## src/rtl/intc_hwint.sv

```systemverilog
// intc_hwint: memory-mapped interrupt controller producing the CPU hwInt vector.
//
// Each source is sampled into s_q_r and latched into pend_r. A bit in edge mode
// latches on a rising edge and clears on a write-1-to-clear. A bit in level mode
// follows s_q_r. The block registers hw_int = pend & mask, and ID reports the
// lowest-numbered pending and enabled source.
//
// Optional feature macro: INTC_SYNC_EN. Defining it places a two-flop
// synchronizer (sync1_r -> s_q_r) ahead of the edge detector so that sources
// from other clock domains can be used. When it is not defined, src is sampled
// by a single flop and must be synchronous to clk.
//
// Register map (addr[3:2]): 0 PEND (R/W1C), 1 MASK (R/W), 2 EDGE (R/W), 3 ID (RO).
// NSRC must be in the range 1..16.

module intc_hwint #(
    parameter int NSRC = 6
) (
    input  logic            clk,
    input  logic            reset,
    input  logic [NSRC-1:0] src,
    input  logic            sel,
    input  logic [3:0]      addr,
    input  logic            we,
    input  logic [31:0]     wdata,
    output logic [31:0]     rdata,
    output logic [NSRC-1:0] hw_int
);

`ifdef INTC_SYNC_EN
    localparam logic [1:0] PRIME_CYC = 2'd2;
`else
    localparam logic [1:0] PRIME_CYC = 2'd1;
`endif

    // Index of the lowest set bit, or all-ones when no bit is set.
    function automatic logic [31:0] find_id(input logic [NSRC-1:0] v);
        logic [31:0] id;
        id = 32'hFFFF_FFFF;
        for (int i = NSRC - 1; i >= 0; i--) begin
            if (v[i]) begin
                id = 32'(i);
            end else begin
                id = id;
            end
        end
        return id;
    endfunction

    logic [NSRC-1:0] s_in_s;
    logic [NSRC-1:0] s_q_r;
    logic [NSRC-1:0] s_prev_r;
    logic [NSRC-1:0] pend_r;
    logic [NSRC-1:0] pend_nxt_s;
    logic [NSRC-1:0] mask_r;
    logic [NSRC-1:0] edge_r;
    logic [1:0]      prime_cnt_r;
    logic            primed_s;
    logic            wr_s;
    logic            wr_pend_s;
    logic            wr_mask_s;
    logic            wr_edge_s;
    logic            unused_s;

`ifdef INTC_SYNC_EN
    logic [NSRC-1:0] sync1_r;

    // First synchronizer stage for asynchronous sources.
    always_ff @(posedge clk or negedge reset) begin
        if (!reset) begin
            sync1_r <= {NSRC{1'b0}};
        end else begin
            sync1_r <= src;
        end
    end

    assign s_in_s = sync1_r;
`else
    assign s_in_s = src;
`endif

    assign primed_s  = (prime_cnt_r == PRIME_CYC);
    assign wr_s      = sel & we;
    assign wr_pend_s = wr_s & (addr[3:2] == 2'd0);
    assign wr_mask_s = wr_s & (addr[3:2] == 2'd1);
    assign wr_edge_s = wr_s & (addr[3:2] == 2'd2);
    assign unused_s  = ^{addr[1:0], wdata};

    // Sample path. Until the pipeline refills after reset, s_prev_r tracks the
    // incoming value so that a source already high does not appear as an edge.
    always_ff @(posedge clk or negedge reset) begin
        if (!reset) begin
            s_q_r       <= {NSRC{1'b0}};
            s_prev_r    <= {NSRC{1'b0}};
            prime_cnt_r <= 2'd0;
        end else begin
            s_q_r <= s_in_s;
            if (primed_s) begin
                s_prev_r    <= s_q_r;
                prime_cnt_r <= prime_cnt_r;
            end else begin
                s_prev_r    <= s_in_s;
                prime_cnt_r <= prime_cnt_r + 2'd1;
            end
        end
    end

    // Next pending state: level bits follow s_q_r; edge bits set on a rising
    // edge, and a set beats a simultaneous write-1-to-clear.
    always_comb begin
        pend_nxt_s = pend_r;
        for (int i = 0; i < NSRC; i++) begin
            if (edge_r[i]) begin
                pend_nxt_s[i] = (s_q_r[i] & ~s_prev_r[i]) |
                                (pend_r[i] & ~(wr_pend_s & wdata[i]));
            end else begin
                pend_nxt_s[i] = s_q_r[i];
            end
        end
    end

    // Pending, mask and edge-mode registers.
    always_ff @(posedge clk or negedge reset) begin
        if (!reset) begin
            pend_r <= {NSRC{1'b0}};
            mask_r <= {NSRC{1'b0}};
            edge_r <= {NSRC{1'b0}};
        end else begin
            pend_r <= pend_nxt_s;
            if (wr_mask_s) begin
                mask_r <= wdata[NSRC-1:0];
            end else begin
                mask_r <= mask_r;
            end
            if (wr_edge_s) begin
                edge_r <= wdata[NSRC-1:0];
            end else begin
                edge_r <= edge_r;
            end
        end
    end

    // Registered interrupt vector to the CPU.
    always_ff @(posedge clk or negedge reset) begin
        if (!reset) begin
            hw_int <= {NSRC{1'b0}};
        end else begin
            hw_int <= pend_r & mask_r;
        end
    end

    // Combinational read mux, zero when the window is not selected.
    always_comb begin
        rdata = 32'h0000_0000;
        if (sel) begin
            case (addr[3:2])
                2'd0:    rdata = {{(32 - NSRC){1'b0}}, pend_r};
                2'd1:    rdata = {{(32 - NSRC){1'b0}}, mask_r};
                2'd2:    rdata = {{(32 - NSRC){1'b0}}, edge_r};
                2'd3:    rdata = find_id(pend_r & mask_r);
                default: rdata = 32'h0000_0000;
            endcase
        end else begin
            rdata = 32'h0000_0000;
        end
    end

endmodule

```

## config.mk

```make
export PLATFORM = asap7
export DESIGN_NAME = intc_hwint
export DESIGN_NICKNAME = d
export VERILOG_FILES = /design/src/rtl/intc_hwint.sv
export SDC_FILE = /design/constraint.sdc
export NUM_CORES = 1
export LEC_CHECK = 0
export BUFFER_PORTS_ARGS = -buffer_cell BUFx2_ASAP7_75t_R
export CORE_MARGIN = 1
export CORE_UTILIZATION = 30
export CORNER = TC
export CTS_BUF_LIST = BUFx8_ASAP7_75t_R
export DETAILED_ROUTE_END_ITERATION = 8
export HOLD_SLACK_MARGIN = 5.0
export SLEW_MARGIN = 25
export SYNTH_ARGS = -nofsm -noshare
export SYNTH_HDL_FRONTEND = slang
export SYNTH_SLANG_ARGS = --single-unit
export TNS_END_PERCENT = 5
```

## constraint.sdc

```tcl
# times in ps, capacitances in fF
create_clock -name clk -period 370 [get_ports clk]
set_input_delay 74 -clock clk [delete_from_list [all_inputs] [get_ports clk]]
set_output_delay 74 -clock clk [all_outputs]
set_load 2 [all_outputs]
```

==> run summary, run 1 <==
Status -> completed
Post-Synthesis Cells -> 212
CTS tree -> done
Post-route cell area -> 36.1 um2
Clock slew at reported path FFs -> 16 ps
Worst-Margin Slew -> 168 ps
Post-synthesis adder-cell area fraction -> 0%
Fin. max-slew vios -> 0
Die height -> 11.9 um
CP Data Arrival Time -> 283 ps
Fillers -> 455
CTS root buf -> BUFx8
Slew HR -> 47.5%
Setup Buffers After CTS -> 0
DR vias/cell -> 5.69
N_diodes -> 0
Fmax achieved -> 2800 MHz
Maximum vdd drop -> 0.00241 V
Num CTS Buffers -> 5
Register area share after synthesis -> 49.3%
Detailed Route Iter0 Violations -> 47
Drt first pass iters -> 4
Hold Crit Class -> in -> reg
Synth top area share -> 49.3%
Largest net degree at the start of global routing -> 39
Max_cap viols -> 0
Via count -> 2025
Latest clock arrival within the worst-skew pair -> 47 ps
Type of origin of the critical path -> flip-flop
Commonest cells in the netlist -> DFFASRHQNx1 (38), INVx1 (34), BUFx2 (29), AO21x1 (19), AND4x1 (13)
Yosys cell types -> 26
DRT Wirelength -> 571 um
Site Rows -> 36
Clk sinks -> 38
Final Hold Viols -> 0
Synth Cell Area -> 29.2 um2
Non-filler cells, final -> 356
LEAKAGE -> 0.0241 uW
Starting density of the core -> 30.6%
Fin crit share -> 96.4%
Leading cell type by number of instances after synthesis -> DFFASRHQNx1
Clk buf depth -> 2
Dpl hpwl -> 440 um
Layout area overhead -> 23.5%
Ys async rst share -> 100%
Area leader, netlist -> DFFASRHQNx1
Die area -> 141 um2
IO Count -> 84
Main synth FF type -> DFFASRHQNx1
Cell total after placement -> 348
WL/cell -> 1.60 um
CP Class -> reg -> out
Final setup fails -> 0
Htree depth -> 2
IO buf count -> 55
Gr usage total -> 5.11%
Setup_tns -> 0 ps
Final Net Count -> 329
Core footprint -> 95.5 um2
Synth Register Bits -> 38
Number of global-route vias before repair -> 1893
WP data required -> 296 ps
Largest family of logic cells by synthesized area -> compound AO/OA/AOI/OAI gates
RSZ-0062 raised after global routing -> false
Largest fanout on the critical path -> 26
Total gr overflow -> 0
Syn Area/Cell -> 0.138 um2
Detail Route Antenna Nets -> 0
Placed inst area -> 34.9 um2
R2R depth -> 2
CP Capture Type -> primary output
Share of cells above drive strength 1 -> 33.1%
Drt drc -> 0
Warnings from Yosys -> 1
Min Clock Period, post-route -> 357 ps
GPL Wtd Cong -> 0.555
Synth top area cells -> DFFASRHQNx1 (49%), BUFx2 (7.2%), AO21x1 (5.7%)
Worst Skew -> 1.84 ps
Simple-gate share of the synthesized area -> 17.2%
XOR/XNOR Fraction of Synth Area -> 0%
Pwr Density -> 8680 nW/um2
Compound-Gate Fraction of Synth Area -> 19.2%
First-pass GRT wire length -> 920 um
Hold depth -> 1
DIE WIDTH -> 11.9 um
-- cell type report --
type | instances | area, um2 | area share, %
sequential | 38 | 14.4 | 39.9
clock inverter | 2 | 0.146 | 0.404
multi-input combinational | 104 | 10.7 | 29.6
tie | 38 | 1.66 | 4.60
tap | 72 | 2.10 | 5.81
clock buffer | 6 | 1.05 | 2.91
inverter | 36 | 1.60 | 4.44
timing repair buffer | 60 | 4.45 | 12.3
-- stage by stage --
step | hold slack [ps] | total power (uW) | worst slack (ps) | utilization [%]
5_1_grt | 26.4 | 325 | 4.95 | 37.8
3_3_place_gp | 65.7 | 215 | 38.0 | 36.5
4_1_cts | 27.6 | 316 | 12.9 | 37.8
3_5_place_dp | 66.2 | 216 | 36.7 | 36.5
2_1_floorplan | 52.8 | 195 | 61.3 | -
6_report | 28.2 | 313 | 13.2 | 37.8
-- worst paths after layout --
| path | endpoint | slack, ps | start |
|---|---|---|---|
| setup / recovery | rdata[12] | 13 | mask_r[0] |
| hold / removal | s_q_r[4] | 28 | src[4] |
| setup reg to reg | s_prev_r[1] | 193 | prime_cnt_r[1] |
| hold reg to reg | pend_r[5] | 64 | s_prev_r[5] |
| max in group asynchronous | hw_int[4] | 280 | reset |
| min in group asynchronous | s_q_r[3] | 54 | reset |
-- cells in the final DEF (no fill, tap or decap), types with 8 or more instances in the layout --
| master | instances |
|---|---|
| AND3x1 | 10 |
| AND4x1 | 13 |
| AO21x1 | 19 |
| BUFx2 | 55 |
| DFFASRHQNx1 | 38 |
| INVx1 | 34 |
| NAND2x1 | 8 |
| OA211x2 | 8 |
| OR2x2 | 10 |
| TIEHIx1 | 38 |
-- metal layers --
metal / GRT usage [%] / part of all wire, % / vias to the layer above / wire length (um)
M7: 0 / 0 / - / 0
M6: 0 / 0 / 0 / 0
M5: 1.20 / 2.3 / 0 / 13
M4: 2.47 / 11 / 12 / 65
M3: 9.18 / 43 / 121 / 246
M2: 12.4 / 43 / 1104 / 246
M1: - / - / 788 / -
-- critical path, cell delays in order, from the launching register on --
cell and delay (ps):
DFFASRHQNx1 75, OA211x2 43, AND4x1 44, AND2x4 40, BUFx2 30
-- logic make-up (layout without fill, tap and decap cells) --
| logic type | after synthesis | in the layout |
|---|---|---|
| buffers and inverters | 69 | 104 |
| other | 1 | 38 |
| DFF | 38 | 38 |
| and+or+nand+nor | 54 | 54 |
| AOI/OAI and AO/OA | 50 | 50 |
-- sequential cells by signal, summed over array words and instances (netlist names) --
signal,count
edge_r,6
hw_int,6
mask_r,6
pend_r,6
s_prev_r,6
s_q_r,6
prime_cnt_r,2
-- timing repair --
action / in CTS / in global routing
hold endpoints to repair: 0 / 0
resized for setup: 1 / 0
endpoints found under the setup margin: 26 / 0
hold buffers: 0 / 0
-- report_power, final --
group	total (uW)	internal (uW)	switching [uW]	leakage [uW]
registers	136	120	15.9	0.00668
logic	76.8	36.6	40.2	0.0159
clock network	100	57.2	43.3	0.00159
Note: power is estimated with default switching activity, not from simulation.
==> run 2: changes to the inputs <==
==> constraint.sdc (replaced) <==
# times in ps, capacitances in fF
create_clock -name clk -period 360 [get_ports clk]
set_input_delay 72 -clock clk [delete_from_list [all_inputs] [get_ports clk]]
set_output_delay 72 -clock clk [all_outputs]
set_load 2 [all_outputs]
==> run summary, run 2 (synthesis gave the netlist of run 1 again) <==
Setup Buffers After CTS -> 0
Final setup fails -> 0
Core footprint -> 95.5 um2
Hold_buf cts -> 0
Dpl hpwl -> 445 um
Share of cells above drive strength 1 -> 33.3%
Final WS setup -> 6.45 ps
RSZ-0062 raised after global routing -> false
DIE WIDTH -> 11.9 um
Pwr Density -> 8940 nW/um2
Type of origin of the critical path -> flip-flop
Gr usage total -> 5.11%
Status -> completed
Detail Route Antenna Nets -> 0
Clock slew at reported path FFs -> 16 ps
Drt drc -> 0
Detailed Route Iter0 Violations -> 51
Register area -> 14.4 um2
Setup_tns -> 0 ps
CTS root buf -> BUFx8
Die area -> 141 um2
Fmax achieved -> 2830 MHz
Starting density of the core -> 30.6%
Layout area overhead -> 23.8%
Final Net Count -> 330
First-pass GRT wire length -> 912 um
Largest net degree at the start of global routing -> 39
Multi-input logic area -> 10.7 um2
Num CTS Buffers -> 5
IO Count -> 84
Largest fanout on the critical path -> 26
CP Data Arrival Time -> 282 ps
Drt first pass iters -> 3
Placed inst area -> 34.9 um2
WP data required -> 288 ps
IO buf count -> 55
Clk buf depth -> 2
Via count -> 2027
WL/cell -> 1.64 um
Max stage delay on crit path -> 73 ps
GPL Wtd Cong -> 0.562
Htree depth -> 2
Slew HR -> 46.1%
Reg-to-reg slack, setup -> 181 ps
Maximum vdd drop -> 0.00242 V
Fin. max-slew vios -> 0
Most common cell after layout, fill and taps aside -> BUFx2
CP Capture Type -> primary output
Die height -> 11.9 um
WL M4 -> 75 um
Fin crit share -> 98.2%
Worst slack, placed -> 29.5 ps
Final core occ -> 37.9%
Worst-Margin Slew -> 173 ps
Worst Skew -> 2.11 ps
Clk sinks -> 38
Post-route cell area -> 36.2 um2
DRT Wirelength -> 585 um
Latest clock arrival within the worst-skew pair -> 47 ps
Site Rows -> 36
Crit path cell chain -> OA211x2 > AND4x1 > AND2x4 > BUFx2
Number of global-route vias before repair -> 1836
Wl on M2 -> 244 um
Slowest stage cell, crit path -> DFFASRHQNx1
N_diodes -> 0
CP Class -> reg -> out
Final Hold Viols -> 0
Hold Crit Class -> in -> reg
Most frequent cells in the layout -> BUFx2 (55), DFFASRHQNx1 (38), TIEHIx1 (38), INVx1 (34), AO21x1 (19)
CTS tree -> done
LEAKAGE -> 0.0242 uW
Fillers -> 485
DR vias/cell -> 5.68
Min Clock Period, post-route -> 354 ps
Total gr overflow -> 0
Max_cap viols -> 0
M3 WL post-DR -> 252 um
## run 2: final cells by class
class                   count  area share (%)
tie cells                  38            4.59
clock inverters             2           0.403
repair buffers             61            12.5
clock buffers               6            2.90
well taps                  72            5.80
multi-input cells         104            29.6
flip-flops and latches     38            39.8
inverters                  36            4.43
## run 2: timing repair
| item | in CTS | in global routing |
|---|---|---|
| endpoints found under the setup margin | 26 | 0 |
| resized for setup | 1 | 0 |
| endpoints found under the hold margin | 0 | 0 |
## run 2: path summary, 6_finish.rpt
path | endpoint | cells past startpoint | from
hold reg to reg | pend_r[5] | 2 | s_prev_r[5]
setup / recovery | rdata[12] | 4 | pend_r[0]
setup reg to reg | s_prev_r[1] | 3 | prime_cnt_r[0]
hold / removal | s_q_r[3] | 1 | src[3]
max in group asynchronous | hw_int[1] | 1 | reset
min in group asynchronous | s_q_r[3] | 1 | reset
## run 2: critical path: cells and delay by family (launching register included)
kind	cells	cell delay [ps]
AOI/OAI and AO/OA	1	42
and+or+nand+nor	2	86
DFF	1	73
buffers and inverters	1	30
## run 2: power by group
part / internal [uW] / leakage, uW / switching [uW]
Sequential: 124 / 0.00668 / 15.9
Combinational: 38.4 / 0.0160 / 42.6
Clock: 58.7 / 0.00159 / 44.4
## run 2: routing by layer
layer | track usage, % | share of wire [%] | up-vias
M2 | 12.5 | 42 | 1105
M3 | 8.96 | 43 | 120
M6 | 0 | 0 | 0
M1 | - | - | 790
M7 | 0 | 0 | -
M4 | 2.50 | 13 | 12
M5 | 1.30 | 2.1 | 0
## run 2: metrics by stage
| stage | cells | hold WS, ps | total power (uW) |
|---|---|---|---|
| final | 357 | 25.8 | 324 |
| after global routing | 357 | 24.5 | 334 |
| after CTS | 357 | 25.7 | 326 |
| after detailed placement | 349 | 66.2 | 223 |
| after global placement | 349 | 65.7 | 222 |
| after floorplan | 249 | 50.8 | 201 |
